==> config.mk <==
export PLATFORM = ihp-sg13g2
export DESIGN_NAME = alu_console
export DESIGN_NICKNAME = d
export VERILOG_FILES = /design/src/rtl/alu_console.sv
export SDC_FILE = /design/constraint.sdc
export NUM_CORES = 1
export LEC_CHECK = 0
export ABC_AREA = 1
export BUFFER_PORTS_ARGS = -buffer_cell sg13g2_buf_4
export CORE_ASPECT_RATIO = 1.25
export CORE_MARGIN = 25
export CORE_UTILIZATION = 50
export DETAILED_ROUTE_END_ITERATION = 16
export GPL_TIMING_DRIVEN = 0
export HOLD_SLACK_MARGIN = 0.03
export PLACE_DENSITY = 0.7
export SLEW_MARGIN = 40
export SYNTH_ARGS = -nofsm -noshare
export SYNTH_HDL_FRONTEND = slang
export SYNTH_SLANG_ARGS = --single-unit
==> constraint.sdc <==
create_clock -name clk -period 3.95 [get_ports clk]
set_input_delay 1.185 -clock clk [delete_from_list [all_inputs] [get_ports clk]]
set_output_delay 1.185 -clock clk [all_outputs]
set_load 0.01 [all_outputs]
==> src/rtl/alu_console.sv <==
// Single-step ALU console: a debounced step button walks operand A, operand B/opcode,
// execute and show phases. Optional accumulate mode is enabled by ALU_CONSOLE_ACC_EN.
module alu_console #(
  parameter int WIDTH      = 8,
  parameter int DEB_CYCLES = 1000000
) (
  input  logic        clk,
  input  logic        rst,
  input  logic [15:0] sw,
  input  logic        btn_step,
  output logic [15:0] led
);

  localparam int CNT_W = $clog2(DEB_CYCLES + 1);
  localparam logic [CNT_W-1:0] DEB_MAX = CNT_W'(DEB_CYCLES);
  localparam logic [CNT_W-1:0] DEB_PRE = CNT_W'(DEB_CYCLES - 1);

  typedef enum logic [1:0] {S_A, S_B, S_EXEC, S_SHOW} state_t;

  state_t             state_q, state_d;
  logic               btn_meta_q, btn_sync_q;
  logic [CNT_W-1:0]   deb_cnt_q, deb_cnt_d;
  logic               step;
  logic [WIDTH-1:0]   reg_a_q, reg_a_d;
  logic [WIDTH-1:0]   reg_b_q, reg_b_d;
  logic [3:0]         reg_op_q, reg_op_d;
  logic [WIDTH-1:0]   result_q, result_d;
  logic [3:0]         flags_q, flags_d;
  logic [WIDTH-1:0]   op_a;
  logic [WIDTH:0]     sum_w, diff_w;
  logic [WIDTH-1:0]   alu_res;
  logic               alu_c, alu_v;
  logic [3:0]         state_oh;
  logic [7:0]         led_data;
  logic               unused_sw;

  // Only the operand, opcode and accumulate bits matter; the rest are deliberately ignored.
  assign unused_sw = ^sw;

  // Step fires on the cycle the count is about to reach DEB_CYCLES; saturation blocks repeats.
  assign step = btn_sync_q && (deb_cnt_q == DEB_PRE);

  always_comb begin
    if (!btn_sync_q)
      deb_cnt_d = '0;
    else if (deb_cnt_q != DEB_MAX)
      deb_cnt_d = deb_cnt_q + CNT_W'(1);
    else
      deb_cnt_d = deb_cnt_q;
  end

`ifdef ALU_CONSOLE_ACC_EN
  logic acc_sel_q, acc_sel_d;
  assign op_a = acc_sel_q ? result_q : reg_a_q;
`else
  assign op_a = reg_a_q;
`endif

  assign sum_w  = {1'b0, op_a} + {1'b0, reg_b_q};
  assign diff_w = {1'b0, op_a} - {1'b0, reg_b_q};

  // NOTE: every output of a combinational block gets a default first so no latch is inferred.
  always_comb begin
    alu_res = '0;
    alu_c   = 1'b0;
    alu_v   = 1'b0;
    case (reg_op_q)
      4'd0: begin
        alu_res = sum_w[WIDTH-1:0];
        alu_c   = sum_w[WIDTH];
        alu_v   = (op_a[WIDTH-1] == reg_b_q[WIDTH-1]) && (sum_w[WIDTH-1] != op_a[WIDTH-1]);
      end
      4'd1: begin
        alu_res = diff_w[WIDTH-1:0];
        alu_c   = diff_w[WIDTH];
        alu_v   = (op_a[WIDTH-1] != reg_b_q[WIDTH-1]) && (diff_w[WIDTH-1] != op_a[WIDTH-1]);
      end
      4'd2: alu_res = op_a & reg_b_q;
      4'd3: alu_res = op_a | reg_b_q;
      4'd4: alu_res = op_a ^ reg_b_q;
      4'd5: alu_res = ~op_a;
      4'd6: begin
        alu_res = {op_a[WIDTH-2:0], 1'b0};
        alu_c   = op_a[WIDTH-1];
      end
      4'd7: begin
        alu_res = {1'b0, op_a[WIDTH-1:1]};
        alu_c   = op_a[0];
      end
      4'd8:    alu_res = reg_b_q;
      default: alu_res = '0;
    endcase
  end

  always_comb begin
    state_d  = state_q;
    reg_a_d  = reg_a_q;
    reg_b_d  = reg_b_q;
    reg_op_d = reg_op_q;
    result_d = result_q;
    flags_d  = flags_q;
`ifdef ALU_CONSOLE_ACC_EN
    acc_sel_d = acc_sel_q;
`endif
    case (state_q)
      S_A: if (step) begin
        reg_a_d = sw[WIDTH-1:0];
        state_d = S_B;
      end
      S_B: if (step) begin
        reg_b_d  = sw[WIDTH-1:0];
        reg_op_d = sw[11:8];
`ifdef ALU_CONSOLE_ACC_EN
        acc_sel_d = sw[15];
`endif
        state_d  = S_EXEC;
      end
      S_EXEC: begin
        result_d = alu_res;
        flags_d  = {alu_c, (alu_res == '0), alu_res[WIDTH-1], alu_v};
        state_d  = S_SHOW;
      end
      S_SHOW: if (step) state_d = S_A;
      default: state_d = S_A;
    endcase
  end

  // NOTE: sequential state uses non-blocking assignments, and every register, including the
  // synchroniser and debounce counter, is cleared by reset so a reset mid-execute commits nothing.
  always_ff @(posedge clk) begin
    if (rst) begin
      state_q    <= S_A;
      btn_meta_q <= 1'b0;
      btn_sync_q <= 1'b0;
      deb_cnt_q  <= '0;
      reg_a_q    <= '0;
      reg_b_q    <= '0;
      reg_op_q   <= '0;
      result_q   <= '0;
      flags_q    <= '0;
`ifdef ALU_CONSOLE_ACC_EN
      acc_sel_q  <= 1'b0;
`endif
    end else begin
      state_q    <= state_d;
      btn_meta_q <= btn_step;
      btn_sync_q <= btn_meta_q;
      deb_cnt_q  <= deb_cnt_d;
      reg_a_q    <= reg_a_d;
      reg_b_q    <= reg_b_d;
      reg_op_q   <= reg_op_d;
      result_q   <= result_d;
      flags_q    <= flags_d;
`ifdef ALU_CONSOLE_ACC_EN
      acc_sel_q  <= acc_sel_d;
`endif
    end
  end

  always_comb begin
    led_data = '0;
    led_data[WIDTH-1:0] = (state_q == S_SHOW) ? result_q : sw[WIDTH-1:0];
    case (state_q)
      S_A:     state_oh = 4'b0001;
      S_B:     state_oh = 4'b0010;
      S_EXEC:  state_oh = 4'b0100;
      S_SHOW:  state_oh = 4'b1000;
      default: state_oh = 4'b0000;
    endcase
    led = {flags_q, state_oh, led_data};
  end

endmodule

==> After elaboration in Yosys (flattened, before gate mapping) <==
Cells that the tools add are included.
{ "classes": {"add_sub_neg": 3, "n_mul": 0, "n_div": 0, "n_lt_le_gt_ge": 0, "n_eq_ne": 20, "n_shift": 0, "n_mux": 9, "n_bitwise": 5, "n_reduce_logical": 10} }
{ "ops": {"columns": ["operator", "n"], "rows": [
  ["$pmux 8 s9", 1],
  ["$add 20x1->20 const B", 1],
  ["$eq 20x20->1 const B", 1],
  ["$ne 20x20->1 const B", 1],
  ["$eq 4x3->1 const B", 4],
  ["$pmux 4 s4", 1],
  ["$add 8x8->9", 1],
  ["$sub 8x8->9", 1],
  ["$and 8x8->8", 1],
  ["$eq 4x2->1 const B", 2],
  ["$logic_not 8->1", 1],
  ["$mux 8", 1],
  ["$not 8->8", 1],
  ["$or 8x8->8", 1],
  ["$pmux 2 s4", 1],
  ["$xor 8x8->8", 1],
  ["$mux 2", 3],
  ["$ne 2x2->1 const B", 3],
  ["$eq 2x2->1 const B", 2],
  ["$eq 4x1->1 const B", 1],
  ["$eq 4x4->1 const B", 1],
  ["$logic_not 4->1", 1],
  ["$pmux 1 s4", 1],
  ["$reduce_and 2->1", 2],
  ["9 further kinds", 13]
]} }
{ "word_totals": {"regBits": 56, "latchBits": 0, "ram_bits": 0, "romBits": 0, "wordCells": 56, "mem_count": 0} }

==> Longest topological paths before layout <==
Gate-level depths: netlist of the first run.
{ "logic_depth": {"ltp_word": 4, "depth_mapped": 19} }

==> Worst setup path after synthesis of the first run <==
OpenSTA, ideal clock, no wires.
{ "synth_path": {"kind": "input to output", "start": "in sw[0]", "end": "out led[0]", "t_arrival_ps": 1321, "required_ps": 2765, "path_slack_ps": 1444, "stages": 2, "path_buffers": 0, "path_cell_list": "inv_1 > a21oi_1"} }
{ "synth_via": {"elab_chain_cells": 1} }
{ "synth_rtl": {"columns": ["element", "line", "rtl"], "rows": [
  ["from (decl)", "9", "input logic [15:0] sw,"],
  ["$mux 8", "162", "led_data[WIDTH-1:0] = (state_q == S_SHOW) ? result_q : sw[WIDTH-1:0];"],
  ["to (decl)", "11", "output logic [15:0] led"]
]} }
Every way passes these cells.

==> Worst setup path in the final report of the first run <==
Ends and elaborated chain as after synthesis.

==> impl_metrics.prom, run 1 <==
# TYPE chip_impl_metric gauge
chip_impl_info{name="run_status",value="finished, final reports clean"} 1
chip_impl_metric{name="setup_violations",unit=""} 0
chip_impl_metric{name="synth.yosys.warnings",unit=""} 1
chip_impl_metric{name="gp_congestion",unit=""} 0.481
chip_impl_metric{name="hold-worst-slack",unit="ns"} 0.265
chip_impl_metric{name="max-cap-violations",unit=""} 0
chip_impl_metric{name="drc",unit=""} 0
chip_impl_metric{name="finish.net_count",unit=""} 611
chip_impl_metric{name="floorplan.initialDensity",unit="%"} 52.1
chip_impl_metric{name="route.layer.metal2.wl",unit="mm"} 7.13
chip_impl_metric{name="syn_avg_cell_area",unit="sq um"} 12.9
chip_impl_metric{name="grt_start_max_net_pins",unit=""} 9
chip_impl_metric{name="die_area",unit="sq mm"} 0.0263
chip_impl_metric{name="relative_slew_slack",unit="%"} 77.7
chip_impl_info{name="root_buffer",value="sg13g2_buf_4"} 1
chip_impl_metric{name="detailedPlace.worstSlack",unit="ns"} 1.22
chip_impl_metric{name="post-route-util",unit="%"} 60.7
chip_impl_metric{name="post-synth-top-area-fraction",unit="%"} 43.0
chip_impl_metric{name="cp_data_required_time",unit="ns"} 2.76
chip_impl_metric{name="finalMaxSlewViolations",unit=""} 0
chip_impl_metric{name="top_level_ports",unit=""} 35
chip_impl_metric{name="core.rowCount",unit=""} 32
chip_impl_metric{name="layout_worst_path_cycle_share",unit="%"} 68.8
chip_impl_metric{name="grt.total_usage",unit="%"} 7.13
chip_impl_metric{name="first_pass_grt_wire_length",unit="mm"} 21.0
chip_impl_metric{name="coreArea",unit="sq mm"} 0.0120
chip_impl_info{name="rsz0062_at_grt",value="false"} 1
chip_impl_metric{name="post_route_worst_setup_slack",unit="ns"} 1.23
chip_impl_metric{name="timing_hold_violations_final",unit=""} 0
chip_impl_metric{name="routed_via_density",unit=""} 5.84
chip_impl_metric{name="grt_antenna_before_repair",unit=""} 0
chip_impl_metric{name="dr.pass1.iters",unit=""} 4
chip_impl_metric{name="clock_tree.buffer_depth",unit=""} 2
chip_impl_metric{name="path_max_fanout",unit=""} 3
chip_impl_metric{name="cts.sink_count",unit=""} 55
chip_impl_metric{name="die_width",unit="microns"} 150
chip_impl_info{name="cts_tree",value="done"} 1
chip_impl_metric{name="die-height",unit="microns"} 175
chip_impl_metric{name="cts.repair_timing.setup_buffer_count",unit=""} 0
chip_impl_metric{name="dr_wl_metal4",unit="mm"} 1.24
chip_impl_metric{name="remaining_number_of_nets_flagged_by_the_antenna_check_after_routing",unit=""} 0
chip_impl_metric{name="worst_skew_late_latency",unit="ns"} 0.23
chip_impl_metric{name="hpwl",unit="mm"} 10.7
chip_impl_metric{name="yosys_register_bits",unit=""} 55
chip_impl_metric{name="vdd_ir_max",unit="uV"} 1170
chip_impl_metric{name="grt_remaining_overflow",unit=""} 0
chip_impl_metric{name="cts_buffers",unit=""} 9
chip_impl_metric{name="clock-skew-final",unit="ns"} 0.00421
chip_impl_metric{name="static-leakage-power",unit="uW"} 0.310
chip_impl_metric{name="cts-hold-fix-buffers",unit=""} 0
chip_impl_metric{name="layout.cell_area.non_filler",unit="sq mm"} 0.00729
chip_impl_metric{name="antenna_cells_inserted",unit=""} 0
chip_impl_info{name="synth_top_flop_cell",value="sg13g2_dfrbpq_1"} 1
chip_impl_info{name="startpoint_type",value="input pin"} 1
chip_impl_metric{name="count_of_h_tree_levels_built_during_cts",unit=""} 3
chip_impl_metric{name="pins_over_their_fanout_limit",unit=""} 0
chip_impl_metric{name="wl_metal3",unit="mm"} 4.81
chip_impl_metric{name="cts.reportedPaths.clkPinSlew",unit="ns"} 0.05
chip_impl_metric{name="tns",unit="ns"} 0
chip_impl_metric{name="cts.repair.resized",unit=""} 0
chip_impl_metric{name="drt-initial-drc-count",unit=""} 301
chip_impl_metric{name="number_of_different_library_cells_in_the_post_synthesis_netlist",unit=""} 30
chip_impl_metric{name="post_synth_instance_area",unit="sq mm"} 0.00626
chip_impl_metric{name="power.density",unit="mW/mm^2"} 135
chip_impl_metric{name="syn-instance-count",unit=""} 487
chip_impl_metric{name="grt_pass1_vias",unit=""} 3341
chip_impl_metric{name="slew_at_the_pin_closest_to_its_max_slew_limit",unit="ns"} 0.560
chip_impl_info{name="min-delay-path-class",value="reg2reg"} 1
chip_impl_info{name="synth.area.top_cells",value="sg13g2_dfrbpq_1 (43%), sg13g2_nand2_1 (8.1%), sg13g2_nor2_1 (7.2%)"} 1
chip_impl_metric{name="share_of_cells_above_drive_strength_1",unit="%"} 9.98
chip_impl_metric{name="io_buffers",unit=""} 29
chip_impl_info{name="setup.worst_path.class",value="in2out"} 1
chip_impl_metric{name="tap_cells",unit=""} 0
chip_impl_metric{name="cp_data_arrival_time",unit="ns"} 1.53
chip_impl_metric{name="synth.yosys.seq_area_share",unit="%"} 43.0
chip_impl_metric{name="post_dp_cell_area",unit="sq mm"} 0.00715
chip_impl_metric{name="timing.fmax",unit="MHz"} 368
chip_impl_info{name="post-synth-top-area-cell",value="sg13g2_dfrbpq_1"} 1
chip_impl_info{name="critical_path.endpoint_type",value="primary output"} 1
chip_impl_metric{name="wire_per_inst",unit="microns"} 22.3
chip_impl_metric{name="layout_min_cycle_time",unit="ns"} 2.72
chip_impl_metric{name="wire_length_after_detailed_routing",unit="mm"} 13.2
chip_impl_metric{name="dr_total_vias",unit=""} 3450
chip_impl_metric{name="area.growth.synth_to_final",unit="%"} 16.4
==> layout by cell type (no fill, tap or decap), types with 23 or more instances in the layout <==
cell             instances
sg13g2_nor3_1           28
sg13g2_inv_1            68
sg13g2_o21ai_1          40
sg13g2_dfrbpq_1         55
sg13g2_nor2_1           62
sg13g2_buf_1            28
sg13g2_tiehi            55
sg13g2_nand2_1          70
sg13g2_nand3_1          23
sg13g2_buf_4            39
sg13g2_a21oi_1          43
==> routing by layer <==
layer | up-vias | share of wire (%) | track usage (%)
Metal5 | - | 0 | 0
Metal4 | 0 | 9.4 | 0.845
Metal1 | 1793 | - | -
Metal3 | 166 | 36 | 9.00
Metal2 | 1491 | 54 | 19.9
==> registers in the layout, indices dropped and copies added (netlist names) <==
signal,flops
btn_meta_q,1
btn_sync_q,1
deb_cnt_q,20
flags_q,4
op_a,8
reg_b_q,8
reg_op_q,4
result_q,7
state_q,2
==> layout make-up <==
cell class / count / area (sq um)
fill: 723 / 4730
multi-input combinational: 343 / 3030
sequential: 55 / 2690
timing repair buffer: 40 / 501
tie: 55 / 399
inverter: 67 / 365
buffer: 21 / 165
clock buffer: 9 / 131
clock inverter: 1 / 5.44
==> power breakdown <==
part / switching [uW] / internal, uW / total, uW
sequential: 0.375 / 751 / 751
combinational: 19.0 / 12.9 / 32.0
clock: 115 / 84.9 / 200
==> synthesized netlist by cell type (9+ instances only) <==
master            n
sg13g2_a21oi_1   43
sg13g2_dfrbpq_1  55
sg13g2_nor2_1    62
sg13g2_inv_1     67
sg13g2_nor2b_1   11
sg13g2_nand3_1   23
sg13g2_nor3_1    28
sg13g2_nand2_2    9
sg13g2_nand2b_1  11
sg13g2_o21ai_1   40
sg13g2_buf_1     17
sg13g2_a22oi_1   10
sg13g2_nand2_1   70
==> worst max-delay path, stage by stage <==
cell	delay, ns
sg13g2_buf_4	0.06
sg13g2_inv_1	0.06
sg13g2_a21oi_1	0.10
sg13g2_buf_4	0.12
==> worst paths after layout <==
path                              start                       to  slack [ns]  cells after the start
setup / recovery                  sw[0]                   led[0]        1.23                      4
hold / removal    btn_meta_q$_SDFF_PP0_    btn_sync_q$_SDFF_PP0_        0.27                      1
setup reg to reg   op_a[0]$_SDFFE_PP0P_  flags_q[2]$_SDFFE_PP0P_        2.08                     15
hold reg to reg   btn_meta_q$_SDFF_PP0_    btn_sync_q$_SDFF_PP0_        0.27                      1
==> logic make-up (layout without fill, tap and decap cells) <==
| group | count (synthesis) | count (layout) | share of synthesized area [%] |
|---|---|---|---|
| buf+inv | 88 | 138 | 8.46 |
| compound gates | 97 | 97 | 14.7 |
| simple gates | 241 | 241 | 32.6 |
| other cells | 1 | 55 | 0.116 |
| xor+xnor | 5 | 5 | 1.16 |
| flops | 55 | 55 | 43.0 |
==> metrics by stage <==
stage | total power [uW] | std cells
2_1_floorplan | 776 | 541
6_report | 983 | 591
3_5_place_dp | 794 | 581
5_1_grt | 1010 | 591
4_1_cts | 989 | 591
3_3_place_gp | 792 | 570
No activity file was read; power rests on OpenSTA's default activity.
==> inputs of run 2 (changes only) <==
- PLACE_DENSITY: 0.7 -> 0.73
- clock period: 3.95 -> 2.3 ns (I/O delays scaled with it)
==> run 2 against run 1 <==
Clock-buffer cell count did not move. Worst setup slack got worse by 0.91 ns. Global-route usage about the same. Total power up 72%. Combinational power grew 69%. Register-to-register slack got worse by 1.6 ns. First-iteration DRC count shrank 23%. Flip-flop and latch count is the same. Critical path type is now reg2out. Critical endpoint is now led[4]. Largest power group unchanged. Highest routed layer unchanged.
==> impl_metrics.prom, run 2 (synthesized netlist as in run 1, its figures left out) <==
# TYPE chip_impl_metric gauge
chip_impl_info{name="layout_commonest_cell",value="sg13g2_nand2_1"} 1
chip_impl_metric{name="floorplan.initialDensity",unit="%"} 52.1
chip_impl_metric{name="static-leakage-power",unit="uW"} 0.319
chip_impl_metric{name="post_dp_cell_area",unit="sq mm"} 0.00715
chip_impl_metric{name="grt_remaining_overflow",unit=""} 0
chip_impl_metric{name="layout_worst_path_cycle_share",unit="%"} 86.0
chip_impl_metric{name="cts.repair_timing.setup_buffer_count",unit=""} 0
chip_impl_info{name="setup.worst_path.class",value="reg2out"} 1
chip_impl_metric{name="clock-skew-final",unit="ns"} 0.00549
chip_impl_info{name="registers.top_by_ff_count",value="deb_cnt_q"} 1
chip_impl_metric{name="finalMaxSlewViolations",unit=""} 0
chip_impl_info{name="cts_tree",value="done"} 1
chip_impl_info{name="critical_path.endpoint_type",value="primary output"} 1
chip_impl_metric{name="first_pass_grt_wire_length",unit="mm"} 21.0
chip_impl_metric{name="tns",unit="ns"} 0
chip_impl_metric{name="tap_cells",unit=""} 0
chip_impl_metric{name="layout_min_cycle_time",unit="ns"} 1.98
chip_impl_metric{name="io_buffers",unit=""} 29
chip_impl_metric{name="post-route-util",unit="%"} 60.7
chip_impl_metric{name="cts-hold-fix-buffers",unit=""} 0
chip_impl_metric{name="path_max_fanout",unit=""} 8
chip_impl_metric{name="wire_per_inst",unit="microns"} 21.9
chip_impl_metric{name="power.density",unit="mW/mm^2"} 232
chip_impl_metric{name="cts.reportedPaths.clkPinSlew",unit="ns"} 0.05
chip_impl_metric{name="drt-initial-drc-count",unit=""} 231
chip_impl_metric{name="pins_over_their_fanout_limit",unit=""} 0
chip_impl_metric{name="die-height",unit="microns"} 175
chip_impl_metric{name="remaining_number_of_nets_flagged_by_the_antenna_check_after_routing",unit=""} 0
chip_impl_metric{name="hpwl",unit="mm"} 10.5
chip_impl_info{name="startpoint_type",value="flip-flop"} 1
chip_impl_info{name="min-delay-path-class",value="reg2reg"} 1
chip_impl_metric{name="cts_buffers",unit=""} 9
chip_impl_metric{name="coreArea",unit="sq mm"} 0.0120
chip_impl_metric{name="timing_hold_violations_final",unit=""} 0
chip_impl_metric{name="cp_data_required_time",unit="ns"} 1.61
chip_impl_metric{name="cts.sink_count",unit=""} 55
chip_impl_metric{name="wire_length_after_detailed_routing",unit="mm"} 12.9
chip_impl_info{name="root_buffer",value="sg13g2_buf_4"} 1
chip_impl_metric{name="vdd_ir_max",unit="uV"} 1910
chip_impl_metric{name="area.growth.synth_to_final",unit="%"} 16.4
chip_impl_metric{name="timing.fmax",unit="MHz"} 506
chip_impl_metric{name="count_of_h_tree_levels_built_during_cts",unit=""} 3
chip_impl_metric{name="cp_data_arrival_time",unit="ns"} 1.29
chip_impl_metric{name="clock_tree.buffer_depth",unit=""} 2
chip_impl_info{name="run_status",value="finished, final reports clean"} 1
chip_impl_metric{name="timing.reg2reg.setup_slack",unit="ns"} 0.45
chip_impl_metric{name="grt_antenna_before_repair",unit=""} 0
chip_impl_metric{name="largest_register_ff_count",unit=""} 20
chip_impl_metric{name="gp_congestion",unit=""} 0.475
chip_impl_metric{name="die_width",unit="microns"} 150
chip_impl_metric{name="finish.net_count",unit=""} 611
chip_impl_metric{name="relative_slew_slack",unit="%"} 79.1
chip_impl_metric{name="hold-worst-slack",unit="ns"} 0.268
chip_impl_metric{name="worst_skew_late_latency",unit="ns"} 0.23
chip_impl_info{name="mostFrequentLayoutCells",value="sg13g2_nand2_1 (70), sg13g2_inv_1 (68), sg13g2_nor2_1 (62)"} 1
chip_impl_metric{name="dr.pass1.iters",unit=""} 5
chip_impl_metric{name="antenna_cells_inserted",unit=""} 0
chip_impl_metric{name="grt_start_max_net_pins",unit=""} 9
chip_impl_metric{name="core.rowCount",unit=""} 32
chip_impl_metric{name="cts.repair.resized",unit=""} 0
chip_impl_metric{name="setup_violations",unit=""} 0
chip_impl_info{name="rsz0062_at_grt",value="false"} 1
chip_impl_metric{name="dr_total_vias",unit=""} 3405
chip_impl_metric{name="top_level_ports",unit=""} 35
chip_impl_metric{name="final.fill_count",unit=""} 687
chip_impl_metric{name="grt.total_usage",unit="%"} 7.10
chip_impl_metric{name="die_area",unit="sq mm"} 0.0263
chip_impl_metric{name="routed_via_density",unit=""} 5.76
chip_impl_metric{name="max-cap-violations",unit=""} 0
chip_impl_metric{name="grt_pass1_vias",unit=""} 3274
chip_impl_metric{name="drc",unit=""} 0
chip_impl_metric{name="slew_at_the_pin_closest_to_its_max_slew_limit",unit="ns"} 0.524
chip_impl_metric{name="share_of_cells_above_drive_strength_1",unit="%"} 9.98
chip_impl_metric{name="layout.cell_area.non_filler",unit="sq mm"} 0.00729
[run 2: per-layer routing]
metal	vias up	routed length, microns	track usage (%)
Metal5	-	0	0
Metal2	1491	7300	20.0
Metal4	0	983	0.414
Metal1	1786	-	-
Metal3	128	4660	9.12
[run 2: stage by stage]
step / setup WS [ns] / instances / power [uW]
finish: 0.322 / 591 / 1690
global route: 0.189 / 591 / 1740
CTS: 0.300 / 591 / 1700
detailed placement: 0.455 / 581 / 1360
global placement: 0.497 / 570 / 1360
floorplan: 0.773 / 541 / 1330
[run 2: final timing paths]
kind                                  start                  endpoint  cells past startpoint
setup reg to reg  deb_cnt_q[0]$_SDFFE_PP0P_  reg_op_q[3]$_SDFFE_PP0P_                     14
hold / removal        btn_meta_q$_SDFF_PP0_     btn_sync_q$_SDFF_PP0_                      1
setup / recovery    state_q[1]$_SDFFE_PP0P_                    led[4]                      5
hold reg to reg       btn_meta_q$_SDFF_PP0_     btn_sync_q$_SDFF_PP0_                      1
[run 2: cell type report]
class / instances / area (sq um) / area share [%]
tie cells: 55 / 399 / 5.48
inverters: 67 / 365 / 5.00
clock inverters: 1 / 5.44 / 0.0747
flip-flops and latches: 55 / 2690 / 37.0
multi-input cells: 343 / 3030 / 41.6
clock buffers: 9 / 131 / 1.79
repair buffers: 40 / 501 / 6.87
plain buffers: 21 / 165 / 2.26
[run 2: power breakdown]
part	total, uW	switching, uW	internal, uW
combinational	54.2	32.0	22.1
sequential	1290	0.593	1290
clock	349	202	146
[run 2: critical path, stage by stage, from the launching register on]
cell and delay (ns):
sg13g2_dfrbpq_1 0.24, sg13g2_nand2_1 0.23, sg13g2_buf_1 0.14, sg13g2_buf_1 0.17, sg13g2_a21oi_1 0.14, sg13g2_buf_4 0.13
==> inputs of run 3 (changes only) <==
- CORE_UTILIZATION: 50 -> 45
- CTS_BUF_LIST: not set -> sg13g2_buf_16
- PLACE_DENSITY: 0.73 -> 0.67
- SLEW_MARGIN: 40 -> 15
==> run 3 against run 2 <==
Clock skew shrank 0.0020 ns. Maximum frequency rose by 3.8%. Register-to-register slack better by 0.04 ns. Design area increased by 3.8%. Non-clock buffer count unchanged. Flip-flop and latch count is the same. Cell count did not move. Critical path depth is the same.
==> impl_metrics.prom, run 3 (synthesized netlist as in run 1, its figures left out) <==
# TYPE chip_impl_metric gauge
chip_impl_info{name="worst_path_dominant_cell_family",value="buffers and inverters"} 1
chip_impl_info{name="min-delay-path-class",value="reg2reg"} 1
chip_impl_metric{name="grt_pass1_vias",unit=""} 3291
chip_impl_metric{name="cp_data_required_time",unit="ns"} 1.61
chip_impl_metric{name="slew_at_the_pin_closest_to_its_max_slew_limit",unit="ns"} 0.559
chip_impl_metric{name="wire_length_after_detailed_routing",unit="mm"} 12.9
chip_impl_metric{name="hpwl",unit="mm"} 10.6
chip_impl_metric{name="timing.critical_path.slowest_cell_delay",unit="ns"} 0.23
chip_impl_metric{name="layout_min_cycle_time",unit="ns"} 1.91
chip_impl_metric{name="die_area",unit="sq mm"} 0.0283
chip_impl_metric{name="cts-hold-fix-buffers",unit=""} 0
chip_impl_metric{name="cts.reportedPaths.clkPinSlew",unit="ns"} 0.02
chip_impl_info{name="cpMostUsedCell",value="sg13g2_buf_1"} 1
chip_impl_info{name="setup.worst_path.class",value="reg2out"} 1
chip_impl_metric{name="antenna_cells_inserted",unit=""} 0
chip_impl_metric{name="layout.cell_area.non_filler",unit="sq mm"} 0.00757
chip_impl_metric{name="floorplan.initialDensity",unit="%"} 46.6
chip_impl_metric{name="share_of_cells_above_drive_strength_1",unit="%"} 9.98
chip_impl_metric{name="cp.buffers_inverters",unit=""} 3
chip_impl_metric{name="grt_util_metal4",unit="%"} 0.590
chip_impl_info{name="timing.critical_path.cells",value="nand2_1 -> buf_1 -> buf_1 -> a21oi_1 -> buf_4"} 1
chip_impl_metric{name="cts.repair.resized",unit=""} 0
chip_impl_metric{name="worst_skew_late_latency",unit="ns"} 0.16
chip_impl_metric{name="gp_congestion",unit=""} 0.476
chip_impl_metric{name="timing.fmax",unit="MHz"} 525
chip_impl_metric{name="post_route_worst_setup_slack",unit="ns"} 0.395
chip_impl_metric{name="pins_over_their_fanout_limit",unit=""} 0
chip_impl_metric{name="reg2regPathDepth",unit=""} 13
chip_impl_metric{name="static-leakage-power",unit="uW"} 0.394
chip_impl_metric{name="setup_violations",unit=""} 0
chip_impl_metric{name="dr.pass1.iters",unit=""} 4
chip_impl_metric{name="metal3_track_utilization_from_global_routing",unit="%"} 8.26
chip_impl_metric{name="vdd_ir_max",unit="uV"} 7940
chip_impl_metric{name="first_pass_grt_wire_length",unit="mm"} 20.8
chip_impl_metric{name="count_of_h_tree_levels_built_during_cts",unit=""} 3
chip_impl_metric{name="post_dp_cell_area",unit="sq mm"} 0.00715
chip_impl_metric{name="path_max_fanout",unit=""} 8
chip_impl_metric{name="cts_buffers",unit=""} 9
chip_impl_metric{name="area.growth.synth_to_final",unit="%"} 20.9
chip_impl_info{name="rsz0062_at_grt",value="false"} 1
chip_impl_metric{name="drc",unit=""} 0
chip_impl_metric{name="relative_slew_slack",unit="%"} 77.7
chip_impl_metric{name="tap_cells",unit=""} 0
chip_impl_info{name="layout_commonest_cell",value="sg13g2_nand2_1"} 1
chip_impl_info{name="registers.top_by_ff_count",value="deb_cnt_q"} 1
chip_impl_metric{name="tns",unit="ns"} 0
chip_impl_info{name="critical_path.endpoint_type",value="primary output"} 1
chip_impl_info{name="root_buffer",value="sg13g2_buf_16"} 1
chip_impl_metric{name="cts.sink_count",unit=""} 55
chip_impl_metric{name="layout_worst_path_cycle_share",unit="%"} 82.8
chip_impl_info{name="critical_path.reg2reg.endpoint",value="op_a[5]$_SDFFE_PP0P_"} 1
chip_impl_metric{name="grt_remaining_overflow",unit=""} 0
chip_impl_metric{name="timing.reg2reg.setup_slack",unit="ns"} 0.49
chip_impl_metric{name="detailedPlace.worstSlack",unit="ns"} 0.495
chip_impl_info{name="whs_endpoint",value="btn_sync_q$_SDFF_PP0_"} 1
chip_impl_metric{name="timing_hold_violations_final",unit=""} 0
chip_impl_metric{name="cp_data_arrival_time",unit="ns"} 1.22
chip_impl_metric{name="routed_via_density",unit=""} 5.75
chip_impl_metric{name="grt.total_usage",unit="%"} 6.50
chip_impl_metric{name="timing.hold.worst_path_depth",unit=""} 1
chip_impl_metric{name="die-height",unit="microns"} 182
chip_impl_info{name="critical-path-slowest-cell",value="sg13g2_nand2_1"} 1
chip_impl_metric{name="cts.repair_timing.setup_buffer_count",unit=""} 0
chip_impl_metric{name="remaining_number_of_nets_flagged_by_the_antenna_check_after_routing",unit=""} 0
chip_impl_info{name="mostFrequentLayoutCells",value="sg13g2_nand2_1 (70), sg13g2_inv_1 (68), sg13g2_nor2_1 (62)"} 1
chip_impl_info{name="startpoint_type",value="flip-flop"} 1
chip_impl_metric{name="wire_per_inst",unit="microns"} 21.8
chip_impl_info{name="worstSetupStartpoint",value="state_q[1]$_SDFFE_PP0P_"} 1
chip_impl_metric{name="max-cap-violations",unit=""} 0
chip_impl_metric{name="grt_start_max_net_pins",unit=""} 9
chip_impl_info{name="reg2reg_launch_point",value="deb_cnt_q[0]$_SDFFE_PP0P_"} 1
chip_impl_metric{name="io_buffers",unit=""} 29
chip_impl_metric{name="drt-initial-drc-count",unit=""} 194
chip_impl_info{name="cts_tree",value="done"} 1
chip_impl_metric{name="grt_antenna_before_repair",unit=""} 0
chip_impl_info{name="hp-start",value="btn_meta_q$_SDFF_PP0_"} 1
chip_impl_info{name="run_status",value="finished, final reports clean"} 1
chip_impl_info{name="grt-busiest-layer",value="Metal2"} 1
chip_impl_metric{name="clock_tree.buffer_depth",unit=""} 2
chip_impl_metric{name="clock-skew-final",unit="ns"} 0.00352
chip_impl_metric{name="gr-usage-metal2",unit="%"} 18.3
chip_impl_metric{name="finalMaxSlewViolations",unit=""} 0
chip_impl_metric{name="die_width",unit="microns"} 156
chip_impl_metric{name="top_level_ports",unit=""} 35
chip_impl_metric{name="finish.net_count",unit=""} 611
chip_impl_metric{name="coreArea",unit="sq mm"} 0.0134
chip_impl_metric{name="power.density",unit="mW/mm^2"} 289
chip_impl_metric{name="core.rowCount",unit=""} 34
chip_impl_metric{name="largest_register_ff_count",unit=""} 20
chip_impl_metric{name="dr_total_vias",unit=""} 3396
run 3: cell count changes in the layout (fill, tap and decap cells not counted):
cell and delta:
sg13g2_buf_4 -9, sg13g2_buf_16 +9
run 3: area by class of cell:
cell class	count	area, sq um
Clock inverter	1	5.44
Sequential cell	55	2690
Tie cell	55	399
Buffer	21	165
Multi-Input combinational cell	343	3030
Fill cell	811	5880
Timing Repair Buffer	40	501
Inverter	67	365
Clock buffer	9	408
run 3: power breakdown:
| part | switching (uW) | internal [uW] | total (uW) |
|---|---|---|---|
| clock | 266 | 570 | 836 |
| sequential | 0.475 | 1300 | 1300 |
| combinational | 31.9 | 22.1 | 54.1 |
| total | 298 | 1890 | 2190 |
run 3: metrics by stage:
stage               hold slack, ns  total power [uW]  util (%)  cells
floorplan                    0.246              1330         -    541
global placement             0.249              1360      52.6    570
detailed placement           0.250              1360      53.2    581
CTS                          0.257              2200      56.3    591
global route                 0.259              2240      56.3    591
finish                       0.256              2190      56.3    591
run 3: worst max path at each step:
stage / endpoint / slack, ns / depth (start not counted)
global placement: led[10] / 0.49 / 5
global route: flags_q[2]$_SDFFE_PP0P_ / 0.23 / 15
finish: led[0] / 0.39 / 5
CTS: led[0] / 0.37 / 5
detailed placement: reg_op_q[3]$_SDFFE_PP0P_ / 0.50 / 14
floorplan: deb_cnt_q[19]$_SDFFE_PP0P_ / 0.77 / 19
run 3: layer usage:
metal / routed length [microns] / part of all wire (%)
Metal2: 7300 / 57
Metal4: 947 / 7.3
Metal3: 4670 / 36
Metal5: 1 / 0.0077
